--- src/rtl/lsu_ctrl.sv ---
// lsu_ctrl: multi-cycle load/store sequencer between EXU and a req/ack data bus.
// Optional WAIT-state timeout fault is built only when LSU_TIMEOUT_EN is defined.
module lsu_ctrl #(
  parameter int unsigned TIMEOUT_CYCLES = 255,
  parameter int unsigned CNT_W          = 8
) (
  input  logic        clk,
  input  logic        rst_n,
  input  logic        ex_valid,
  input  logic [31:0] mem_addr,
  input  logic [31:0] mem_wdata,
  input  logic        rd_en,
  input  logic        wr_en,
  input  logic [3:0]  rmask,
  input  logic [3:0]  wmask,
  input  logic        ld_signed,
  input  logic [4:0]  rd_addr,
  output logic        bus_req,
  output logic        bus_we,
  output logic [31:0] bus_addr,
  output logic [31:0] bus_wdata,
  output logic [3:0]  bus_wstrb,
  input  logic        bus_ack,
  input  logic [31:0] bus_rdata,
  input  logic        bus_err,
  output logic        stall,
  output logic        wb_valid,
  output logic [4:0]  wb_addr,
  output logic [31:0] wb_data,
  output logic [1:0]  fault
);

  localparam logic [1:0] S_IDLE  = 2'd0;
  localparam logic [1:0] S_WAIT  = 2'd1;
  localparam logic [1:0] S_DONE  = 2'd2;
  localparam logic [1:0] S_FAULT = 2'd3;

  localparam logic [1:0] F_OK       = 2'b00;
  localparam logic [1:0] F_MISALIGN = 2'b01;
  localparam logic [1:0] F_BUSERR   = 2'b10;

  logic [1:0]  r_state;
  logic [1:0]  r_fault;
  logic        r_is_load;
  logic [29:0] r_addr;
  logic [31:0] r_wdata;
  logic [3:0]  r_wstrb;
  logic [3:0]  r_rmask;
  logic        r_signed;
  logic [4:0]  r_rd;
  logic [31:0] r_wb_data;

  logic        w_req;
  logic        w_wait;
  logic [3:0]  w_mask;
  logic        w_aligned;
  logic [1:0]  w_shift;
  logic [31:0] w_shifted;
  logic [31:0] w_ld_data;

`ifdef LSU_TIMEOUT_EN
  localparam logic [1:0]       F_TIMEOUT = 2'b11;
  localparam logic [CNT_W-1:0] TMO_LAST  = CNT_W'(TIMEOUT_CYCLES - 1);
  logic [CNT_W-1:0] r_cnt;
  logic             w_tmo;
  assign w_tmo = (r_cnt == TMO_LAST);

  // Held at zero outside WAIT so every access starts counting from zero.
  always_ff @(posedge clk or negedge rst_n) begin
    if (!rst_n)                r_cnt <= '0;
    else if (r_state != S_WAIT) r_cnt <= '0;
    else if (!bus_ack)          r_cnt <= r_cnt + 1'b1;
  end
`else
  logic [CNT_W-1:0] w_unused_tmo;
  assign w_unused_tmo = CNT_W'(TIMEOUT_CYCLES);
`endif

  // rst_n term keeps stall at 0 while reset is held, even with a request present.
  assign w_req  = rst_n & ex_valid & (rd_en | wr_en);
  assign w_wait = (r_state == S_WAIT);

  always_comb begin
    w_mask    = rd_en ? rmask : wmask;
    w_aligned = 1'b0;
    case (w_mask)
      4'b1111:                            w_aligned = (mem_addr[1:0] == 2'b00);
      4'b0011, 4'b1100:                   w_aligned = ~mem_addr[0];
      4'b0001, 4'b0010, 4'b0100, 4'b1000: w_aligned = 1'b1;
      default:                            w_aligned = 1'b0;
    endcase
  end

  always_comb begin
    w_shift = 2'd0;
    casez (r_rmask)
      4'b???1: w_shift = 2'd0;
      4'b??10: w_shift = 2'd1;
      4'b?100: w_shift = 2'd2;
      4'b1000: w_shift = 2'd3;
      default: w_shift = 2'd0;
    endcase
    w_shifted = bus_rdata >> {w_shift, 3'b000};
    case (r_rmask)
      4'b1111:          w_ld_data = w_shifted;
      4'b0011, 4'b1100: w_ld_data = {{16{r_signed & w_shifted[15]}}, w_shifted[15:0]};
      default:          w_ld_data = {{24{r_signed & w_shifted[7]}}, w_shifted[7:0]};
    endcase
  end

  always_ff @(posedge clk or negedge rst_n) begin
    if (!rst_n) begin
      r_state   <= S_IDLE;
      r_fault   <= F_OK;
      r_is_load <= 1'b0;
      r_addr    <= '0;
      r_wdata   <= '0;
      r_wstrb   <= '0;
      r_rmask   <= '0;
      r_signed  <= 1'b0;
      r_rd      <= '0;
      r_wb_data <= '0;
    end else begin
      case (r_state)
        S_IDLE: begin
          if (w_req) begin
            if (!w_aligned) begin
              r_state <= S_FAULT;
              r_fault <= F_MISALIGN;
            end else begin
              r_state   <= S_WAIT;
              r_is_load <= rd_en;
              r_addr    <= mem_addr[31:2];
              r_wdata   <= rd_en ? '0 : mem_wdata;
              r_wstrb   <= rd_en ? '0 : wmask;
              r_rmask   <= rmask;
              r_signed  <= ld_signed;
              r_rd      <= rd_addr;
            end
          end
        end
        S_WAIT: begin
          if (bus_ack) begin
            if (bus_err) begin
              r_state <= S_FAULT;
              r_fault <= F_BUSERR;
            end else begin
              r_state <= S_DONE;
              if (r_is_load) r_wb_data <= w_ld_data;
            end
          end
`ifdef LSU_TIMEOUT_EN
          else if (w_tmo) begin
            r_state <= S_FAULT;
            r_fault <= F_TIMEOUT;
          end
`endif
        end
        S_DONE:  r_state <= S_IDLE;
        S_FAULT: r_state <= S_FAULT;
        default: r_state <= S_IDLE;
      endcase
    end
  end

  assign bus_req   = w_wait;
  assign bus_we    = w_wait & ~r_is_load;
  assign bus_addr  = w_wait ? {r_addr, 2'b00} : '0;
  assign bus_wdata = w_wait ? r_wdata : '0;
  assign bus_wstrb = w_wait ? r_wstrb : '0;

  assign stall    = w_wait | (r_state == S_FAULT) | ((r_state == S_IDLE) & w_req);
  assign wb_valid = (r_state == S_DONE) & r_is_load;
  assign wb_addr  = wb_valid ? r_rd : '0;
  assign wb_data  = wb_valid ? r_wb_data : '0;
  assign fault    = r_fault;

endmodule

--- config.mk ---
export PLATFORM = asap7
export DESIGN_NAME = lsu_ctrl
export DESIGN_NICKNAME = d
export VERILOG_FILES = /design/src/rtl/lsu_ctrl.sv
export SDC_FILE = /design/constraint.sdc
export NUM_CORES = 1
export LEC_CHECK = 0
export BUFFER_PORTS_ARGS = -buffer_cell BUFx4_ASAP7_75t_R
export CORE_MARGIN = 1.5
export CORE_UTILIZATION = 50
export CORNER = TC
export DETAILED_ROUTE_END_ITERATION = 12
export HOLD_SLACK_MARGIN = 3.0
export PLACE_DENSITY = 0.79
export SYNTH_ARGS = -nofsm -noshare
export SYNTH_HDL_FRONTEND = slang
export SYNTH_SLANG_ARGS = --single-unit
--- constraint.sdc ---
# times in ps, capacitances in fF
create_clock -name clk -period 590 [get_ports clk]
set_clock_uncertainty 20 [all_clocks]
set_input_delay 177 -clock clk [delete_from_list [all_inputs] [get_ports clk]]
set_output_delay 177 -clock clk [all_outputs]
set_load 0.5 [all_outputs]
=== Word-level counts from Yosys, hierarchy flattened ===
Cells that the tools add are included.

* Memory bits (writable): 0
* Word-level logic and storage cells: 75
* Bits in read-only memories: 0
* Bits in latches: 0
* Memories: 0
* Bits in registers: 113
* Output and inout port bits: 111

* Reductions and logical operators: 10
* $add $sub $neg: 0
* Order comparisons: 0
* Equality and inequality tests: 20
* Mux-type cells: 21
* Bitwise logic cells: 13
* Multiply operators: 0
* Shift operators: 1
* Divide/modulo/power cells: 0

{| class="wikitable"
|+ Operators with widths
! operator !! number
|-
| 32-bit 2-to-1 mux || 4
|-
| 32-bit case mux with 2 select lines || 1
|-
| 32-bit by 5-bit right shift with 32-bit output || 1
|-
| 4-bit equality test (second input constant) || 6
|-
| 2-bit 2-to-1 mux || 7
|-
| 4-bit by 2-bit equality test with 1-bit output (second input constant) || 3
|-
| 4-bit 2-to-1 mux || 3
|-
| 2-bit inequality test (second input constant) || 4
|-
| 2-bit case mux with 4 select lines || 1
|-
| 1-bit bitwise AND || 7
|-
| 2-bit equality test (second input constant) || 3
|-
| 2-bit case mux with 3 select lines || 1
|-
| 5-bit 2-to-1 mux || 1
|-
| 5-bit AND reduction || 1
|-
| 4-bit by 1-bit equality test with 1-bit output (second input constant) || 1
|-
| 4-bit by 3-bit equality test with 1-bit output (second input constant) || 1
|-
| 2-bit zero test || 2
|-
| 2-bit case mux with 2 select lines || 1
|-
| 4-bit AND reduction || 1
|-
| 2-bit OR reduction || 2
|-
| 4-bit OR reduction || 1
|-
| 3-bit equality test (second input constant) || 1
|-
| 1-bit inverter || 3
|-
| 1-bit OR || 3
|-
| 6 further kinds || 6
|}

=== Longest topological paths before layout ===
Gate-level depths: netlist of run 1.

* Depth in word-level cells: 7
* Gate-level depth with buffers: 9

=== Worst setup path after synthesis of run 1 ===
Ideal clock, no wire load.

* Path kind: input port to output port
* Start: in ex_valid
* End: out stall
* Slack: 150.9 ps
* Data required time: 393.0 ps
* Path buffers: 0
* Arrival time: 242.1 ps
* Cell stages on the path: 2
* Cell sequence: OA211x2 > AO21x1

* Word-level cells in the longest chain between the ends: 4

{| class="wikitable"
|+ Ends and longest elaborated chain
! item !! RTL line !! text
|-
| start, declared || 9 || <nowiki>input logic ex_valid,</nowiki>
|-
| 1-bit bitwise AND (2 in a row) || 80 || <nowiki>assign w_req = rst_n & ex_valid & (rd_en | wr_en);</nowiki>
|-
| 1-bit bitwise AND || 172 || <nowiki>assign stall = w_wait | (r_state == S_FAULT) | ((r_state == S_IDLE) & w_req);</nowiki>
|-
| 1-bit OR || 172 ||
|-
| end, declared || 26 || <nowiki>output logic stall,</nowiki>
|}

No other way between the ends.

=== Final worst setup path of run 1 ===
* Start: reg r_state[0]
* End: out bus_addr[8]

* Word-level cells in the longest chain between the ends: 2

{| class="wikitable"
|+ Ends and longest elaborated chain
! item !! RTL line !! text
|-
| start, declared || 42 || <nowiki>logic [1:0] r_state;</nowiki>
|-
| start signal, assigned || 113 || <nowiki>r_state <= S_IDLE;</nowiki>
|-
| start signal, assigned || 128 || <nowiki>r_state <= S_FAULT;</nowiki>
|-
| start signal, assigned || 131 || <nowiki>r_state <= S_WAIT;</nowiki>
|-
| 2-bit by 1-bit equality test with 1-bit output || 81 || <nowiki>assign w_wait = (r_state == S_WAIT);</nowiki>
|-
| 32-bit 2-to-1 mux || 168 || <nowiki>assign bus_addr = w_wait ? {r_addr, 2'b00} : '0;</nowiki>
|-
| end, declared || 20 || <nowiki>output logic [31:0] bus_addr,</nowiki>
|}

No other way between the ends.

==> results of run 1 <==
[flip-flops by register name, summed over array words and instances, names as in the netlist]
signal,count
r_rd,5
r_signed,1
fault,2
r_is_load,1
r_wstrb,4
r_addr,30
r_rmask,4
r_state,2
r_wb_data,32
r_wdata,32
[where the power goes]
part	internal (mW)	switching (mW)
clock	0.160	0.103
combinational	0.307	0.280
sequential	0.358	0.0759
total	0.825	0.459
[routing by layer]
layer  part of all wire  wire length [um]  vias up  track usage
M7                    0                 0        -            0
M6                    0                 0        0            0
M5                0.063               157        4       0.0443
M4                 0.15               369      134       0.0641
M3                 0.47              1160      602        0.200
M2                 0.32               800     4123        0.217
M1                    -                 -     2784            -
[metrics by stage]
stage	cells	power [mW]	setup slack, ps	hold WS [ps]
2_1_floorplan	758	0.846	151	37.2
3_3_place_gp	1042	1.02	57.1	38.8
3_5_place_dp	1042	1.03	54.3	39.3
4_1_cts	1074	1.29	33.8	38.9
5_1_grt	1074	1.33	23.4	39.5
6_report	1074	1.28	40.0	38.9
[cells by family after synthesis]
family	synth area share
compound gates	0.239
xor+xnor	0.00172
buf+inv	0.0815
flops	0.460
other cells	0.000939
simple gates	0.217
[cell type report]
class / count / area [um2] / share of cell area
clock buffers: 23 / 4.40 / 0.0349
well taps: 100 / 2.92 / 0.0231
multi-input cells: 412 / 42.6 / 0.338
tie cells: 115 / 5.03 / 0.0399
repair buffers: 243 / 24.7 / 0.196
inverters: 59 / 2.60 / 0.0206
clock inverters: 9 / 1.04 / 0.00821
flip-flops and latches: 113 / 42.8 / 0.340
[layout by cell type, fill, tap and decap left out, types with 2 or more instances in the layout]
cell type and n:
NOR2x1 102, OR4x1 3, OR3x1 7, OA211x2 18
AO22x1 8, BUFx6f 3, AO21x1 32, AOI22x1 25
OAI21x1 3, AOI21x1 12, OR2x2 5, BUFx10 19
AND2x2 10, TIEHIx1 113, AO22x2 29, OA21x2 10
BUFx3 15, AO221x1 7, INVx5 3, TIELOx1 2
INVx1 58, BUFx8 2, AND3x1 69, BUFx4 226
INVx3 2, OR5x1 2, DFFASRHQNx1 113, AO32x1 35
NAND2x1 29, INVx4 3
[worst max-delay path by stage]
stage                from           end  slack (ps)
6_report       r_state[0]   bus_addr[8]          40
2_1_floorplan    ex_valid         stall         151
3_5_place_dp     wmask[0]    r_wdata[6]          54
3_3_place_gp     wmask[1]   r_wdata[24]          57
5_1_grt        r_state[0]  bus_addr[15]          23
4_1_cts        r_state[0]  bus_addr[18]          34
[critical path, stage by stage (launching register included)]
cell	delay [ps]
DFFASRHQNx1	59
INVx1	14
BUFx3	47
NAND2x1	32
BUFx3	53
NOR2x1	21
BUFx4	30
==> reports/summary.log, run 1 <==
INFO  outcome        status=finished, final reports clean
INFO  synth          post_synth_main_area_contributors=DFFASRHQNx1 (46%), NOR2x1 (9.6%), AND3x1 (6.5%), AO22x2 (4.5%), AO32x1 (4.4%)
INFO  timing         final_max_slew_viol_count=0
INFO  synth          ys.warnings.count=1
INFO  synth          mappedNetlistArea=93.2um2
INFO  hold_path      hold_class=reg -> reg
INFO  clock_tree     h-tree-depth=4
INFO  floorplan      initial_cell_density_of_the_core=0.507
INFO  setup_path     r2r.worst_path.cells=8
INFO  synth          synthesized_flop_and_latch_total=113
INFO  clock_tree     cts_buffers=17
INFO  global_route   largest_net_degree_at_the_start_of_global_routing=60
INFO  cells_and_area finalInstanceArea=126um2
INFO  placement      post_dp_cell_area=121um2
INFO  synth          yosys.cell_count.top_type=DFFASRHQNx1
INFO  timing         timing.slew.headroom=0.383
INFO  global_route   grt_pass1_vias=7,108
INFO  setup_path     cp_data_required_time=393ps
INFO  timing         final.setup.tns=0ps
INFO  floorplan      die_height=16.6um
INFO  cells_and_area fin_nets=1,078
INFO  route          dr_total_vias=7,647
INFO  cells_and_area layout.core_utilization=0.687
INFO  synth          post_synth.cell_area_avg=0.144um2
INFO  synth          synth_area_leader_cell=DFFASRHQNx1
INFO  timing         max_freq=1820MHz
INFO  setup_path     critPathMaxFanout=46
INFO  clock_tree     number_of_setup_buffers_added_after_cts=0
INFO  synth          synth_sequential_area_ratio=0.460
INFO  timing         timing_worst_slew_pin_value=197ps
INFO  setup_path     worst-endpoint-arrival=353ps
INFO  timing         setup-violations-final=0
INFO  run            cap_violations=0
INFO  clock_tree     clk_latency=82ps
INFO  setup_path     critical_path.reg2reg.endpoint=r_wb_data[30]
INFO  hold_path      number_of_cells_on_the_worst_hold_path=1
INFO  route          wl_per_cell=2.31um
INFO  pwr            vdd_ir_drop_max=3.45mV
INFO  floorplan      coreArea=184um2
INFO  clock_tree     tritoncts=built
INFO  synth          synth_largest_type_area_fraction=0.460
INFO  setup_path     criticalPathCategory=reg -> out
INFO  clock_tree     worst_setup_hold_path_clk_slew=15ps
INFO  setup_path     end_kind=output port
INFO  synth          post_synth_inst_count=645
INFO  clock_tree     clock-root-buffer=BUFx4
INFO  global_route   groute.usage.overall=0.106
INFO  placement      buffer_ports.inserted=225
INFO  pwr            power.density=10,200mW/mm2
INFO  route          first_pass_iters=4
INFO  setup_path     crit-reg2reg-launch=r_state[0]
INFO  cells_and_area area_growth=35.4%
INFO  timing         timing.final.crit_share=0.932
INFO  clock_tree     maximum_count_of_clock_buffers_along_a_single_path=2
INFO  floorplan      design.die.area=277um2
INFO  route          routed_wl=2490um
INFO  route          route.detailed.drc=0
INFO  route          drt-vias-per-instance=7.12
INFO  setup_path     launching_element_type_of_the_critical_path=flip-flop
INFO  route          route.antenna.remaining_nets=0
INFO  floorplan      die_width=16.6um
INFO  timing         final_hold_viol_count=0
INFO  clock_tree     hold_buf_count_cts=0
INFO  synth          most_used_flip_flop_cell_after_synthesis=DFFASRHQNx1
INFO  setup_path     regToRegSetupSlack=114ps
INFO  pwr            power.static_leakage=99.5nW
INFO  hold_path      worst_hold_startpoint=r_wb_data[29]
INFO  global_route   grt_overflow_total=0
INFO  synth          synth.top_cells.by_count=DFFASRHQNx1 (113), NOR2x1 (102), AND3x1 (69)
INFO  placement      hpwl=1870um
INFO  global_route   grt_pass1_wl=3770um
INFO  synth          ys_async_sr_fraction=1.00
INFO  timing         min_period=550ps
INFO  cells_and_area fill_cells=1,054
INFO  clock_tree     clock_sinks=113
INFO  floorplan      placementRows=50
INFO  cells_and_area antenna_cells_inserted=0
INFO  placement      globalplace.congestion=0.592
INFO  timing         setup_repair_after_global_routing_missed_its_margin=no
INFO  cells_and_area post_route_cells_drive_above_1_share=0.360
INFO  floorplan      ios=228
INFO  synth          post_synth_num_cell_types=33
INFO  hold_path      holdPathEnd=r_wb_data[29]
INFO  route          drtIter0Drc=254
INFO  clock_tree     cts.repair.resized=0
No activity file was read; power rests on OpenSTA's default activity.
==> run 2: changes to the inputs <==
- CORE_UTILIZATION: 50 -> 42
- PLACE_DENSITY: 0.79 -> 0.68
==> reports/summary.log, run 2 (same netlist as run 1, synthesis figures left out) <==
INFO  route          route.antenna.remaining_nets=0
INFO  hold_path      worst_hold_startpoint=r_wb_data[23]
INFO  timing         timing.slew.headroom=0.407
INFO  cells_and_area area_growth=35.3%
INFO  setup_path     crit-reg2reg-launch=r_rmask[2]
INFO  global_route   grt_overflow_total=0
INFO  placement      placedCellCount=1,047
INFO  timing         layout_setup_ws=58.6ps
INFO  pwr            totalPowerFinal=1.29mW
INFO  global_route   groute.usage.overall=0.0954
INFO  cells_and_area antenna_cells_inserted=0
INFO  global_route   largest_net_degree_at_the_start_of_global_routing=86
INFO  floorplan      placementRows=54
INFO  pwr            power.static_leakage=99.2nW
INFO  clock_tree     hold_buf_count_cts=0
INFO  floorplan      ios=228
INFO  global_route   grt_pass1_wl=3880um
INFO  cells_and_area fill_cells=1,197
INFO  setup_path     slowest_stage=BUFx3
INFO  timing         final_max_slew_viol_count=0
INFO  placement      buffer_ports.inserted=225
INFO  timing         timing.final.crit_share=0.901
INFO  pwr            vdd_ir_drop_max=3.21mV
INFO  hold_path      hold_class=reg -> reg
INFO  timing         max_freq=1880MHz
INFO  placement      post-place-ws=66.2ps
INFO  clock_tree     tritoncts=built
INFO  route          m3RoutedLength=1130um
INFO  setup_path     launching_element_type_of_the_critical_path=flip-flop
INFO  route          wl_m4=383um
INFO  cells_and_area fin_nets=1,075
INFO  timing         timing_worst_slew_pin_value=190ps
INFO  placement      hpwl=1880um
INFO  clock_tree     cts_buffers=17
INFO  setup_path     critPathMaxFanout=38
INFO  setup_path     timing.critical_path.max_delay_family=buffers and inverters
INFO  clock_tree     clock-root-buffer=BUFx4
INFO  cells_and_area area_used_by_multi_input_combinational_logic=42.6um2
INFO  outcome        status=finished, final reports clean
INFO  route          drtIter0Drc=253
INFO  setup_path     series_of_cell_instances_along_the_critical_path=INVx1, OR3x1, BUFx3, NOR2x1, BUFx4
INFO  route          first_pass_iters=4
INFO  floorplan      die_height=17.9um
INFO  setup_path     criticalPathCategory=reg -> out
INFO  clock_tree     maximum_count_of_clock_buffers_along_a_single_path=2
INFO  floorplan      coreArea=217um2
INFO  cells_and_area largestRegisters=r_wb_data x32, r_wdata x32, r_addr x30
INFO  floorplan      die_width=17.9um
INFO  global_route   grt_pass1_vias=6,993
INFO  setup_path     cp_data_required_time=393ps
INFO  route          routed_wl=2560um
INFO  setup_path     end_kind=output port
INFO  run            cap_violations=0
INFO  cells_and_area layout_common_cells=BUFx4 (226), DFFASRHQNx1 (113), TIEHIx1 (113)
INFO  clock_tree     h-tree-depth=4
INFO  clock_tree     number_of_setup_buffers_added_after_cts=0
INFO  timing         final.setup.tns=0ps
INFO  cells_and_area most_frequent_standard_cell_in_the_layout_excluding_fill_and_tap_cells=BUFx4
INFO  setup_path     worst_path_largest_cell_delay=63ps
INFO  timing         min_period=531ps
INFO  route          drt_m2_wl=895um
INFO  route          drt-vias-per-instance=7.09
INFO  route          wl_per_cell=2.37um
INFO  clock_tree     clk_latency=82ps
INFO  pwr            power.density=10,200mW/mm2
INFO  clock_tree     worst_setup_hold_path_clk_slew=14ps
INFO  timing         setup_repair_after_global_routing_missed_its_margin=no
INFO  setup_path     worst-endpoint-arrival=334ps
INFO  clock_tree     cts.repair.resized=0
INFO  cells_and_area post_route_cells_drive_above_1_share=0.358
INFO  floorplan      design.die.area=320um2
INFO  cells_and_area layout.core_utilization=0.582
INFO  cells_and_area seqCellArea=42.8um2
INFO  cells_and_area final_cells=1,079
INFO  clock_tree     clock_sinks=113
INFO  placement      globalplace.congestion=0.577
INFO  timing         setup-violations-final=0
INFO  setup_path     critPathLaunch=r_state[0]
INFO  setup_path     cp.buffers_inverters=3
INFO  route          route.detailed.drc=0
INFO  route          dr_total_vias=7,650
INFO  floorplan      initial_cell_density_of_the_core=0.430
INFO  timing         final_hold_viol_count=0
## run 2: cell types whose count changed in the layout (fill, tap and decap cells not counted)
cell          previous run  this run
CKINVDCx5p33             1         0
BUFx6f                   3         4
INVx5                    3         2
BUFx3                   15        11
INVx6                    0         2
## run 2: power by group
| part | total (mW) | switching, mW | internal [mW] |
|---|---|---|---|
| registers | 0.434 | 0.0764 | 0.358 |
| clock network | 0.266 | 0.106 | 0.160 |
| logic | 0.585 | 0.279 | 0.306 |
| total | 1.29 | 0.461 | 0.824 |
## run 2: worst paths after layout
check | end | slack, ps | depth (start not counted)
hold reg to reg | r_wb_data[23] | 39 | 1
min in group asynchronous | r_wb_data[20] | 110 | 2
setup / recovery | wb_data[15] | 59 | 5
hold / removal | r_wb_data[23] | 39 | 1
setup reg to reg | r_wb_data[30] | 145 | 6
max in group asynchronous | r_addr[3] | 310 | 3
## run 2: cell type report
type / count / share of cell area
Inverter: 59 / 0.0206
Sequential cell: 113 / 0.340
Tap cell: 108 / 0.0250
Clock inverter: 9 / 0.00671
Multi-Input combinational cell: 412 / 0.338
Timing Repair Buffer: 240 / 0.195
Tie cell: 115 / 0.0399
Clock buffer: 23 / 0.0349
## run 2: per-stage QoR
step	instance area, um2	hold WS, ps
2_1_floorplan	98.1	37.2
3_3_place_gp	121	38.8
3_5_place_dp	121	39.2
4_1_cts	126	38.9
5_1_grt	126	40.3
6_report	126	38.7
## run 2: layer usage
metal  vias to the layer above  track usage  part of all wire
M1                        2778            -                 -
M2                        4153        0.207              0.35
M3                         576        0.168              0.44
M4                         143       0.0626              0.15
M5                           0       0.0370             0.058
M6                           0            0                 0
M7                           -            0                 0
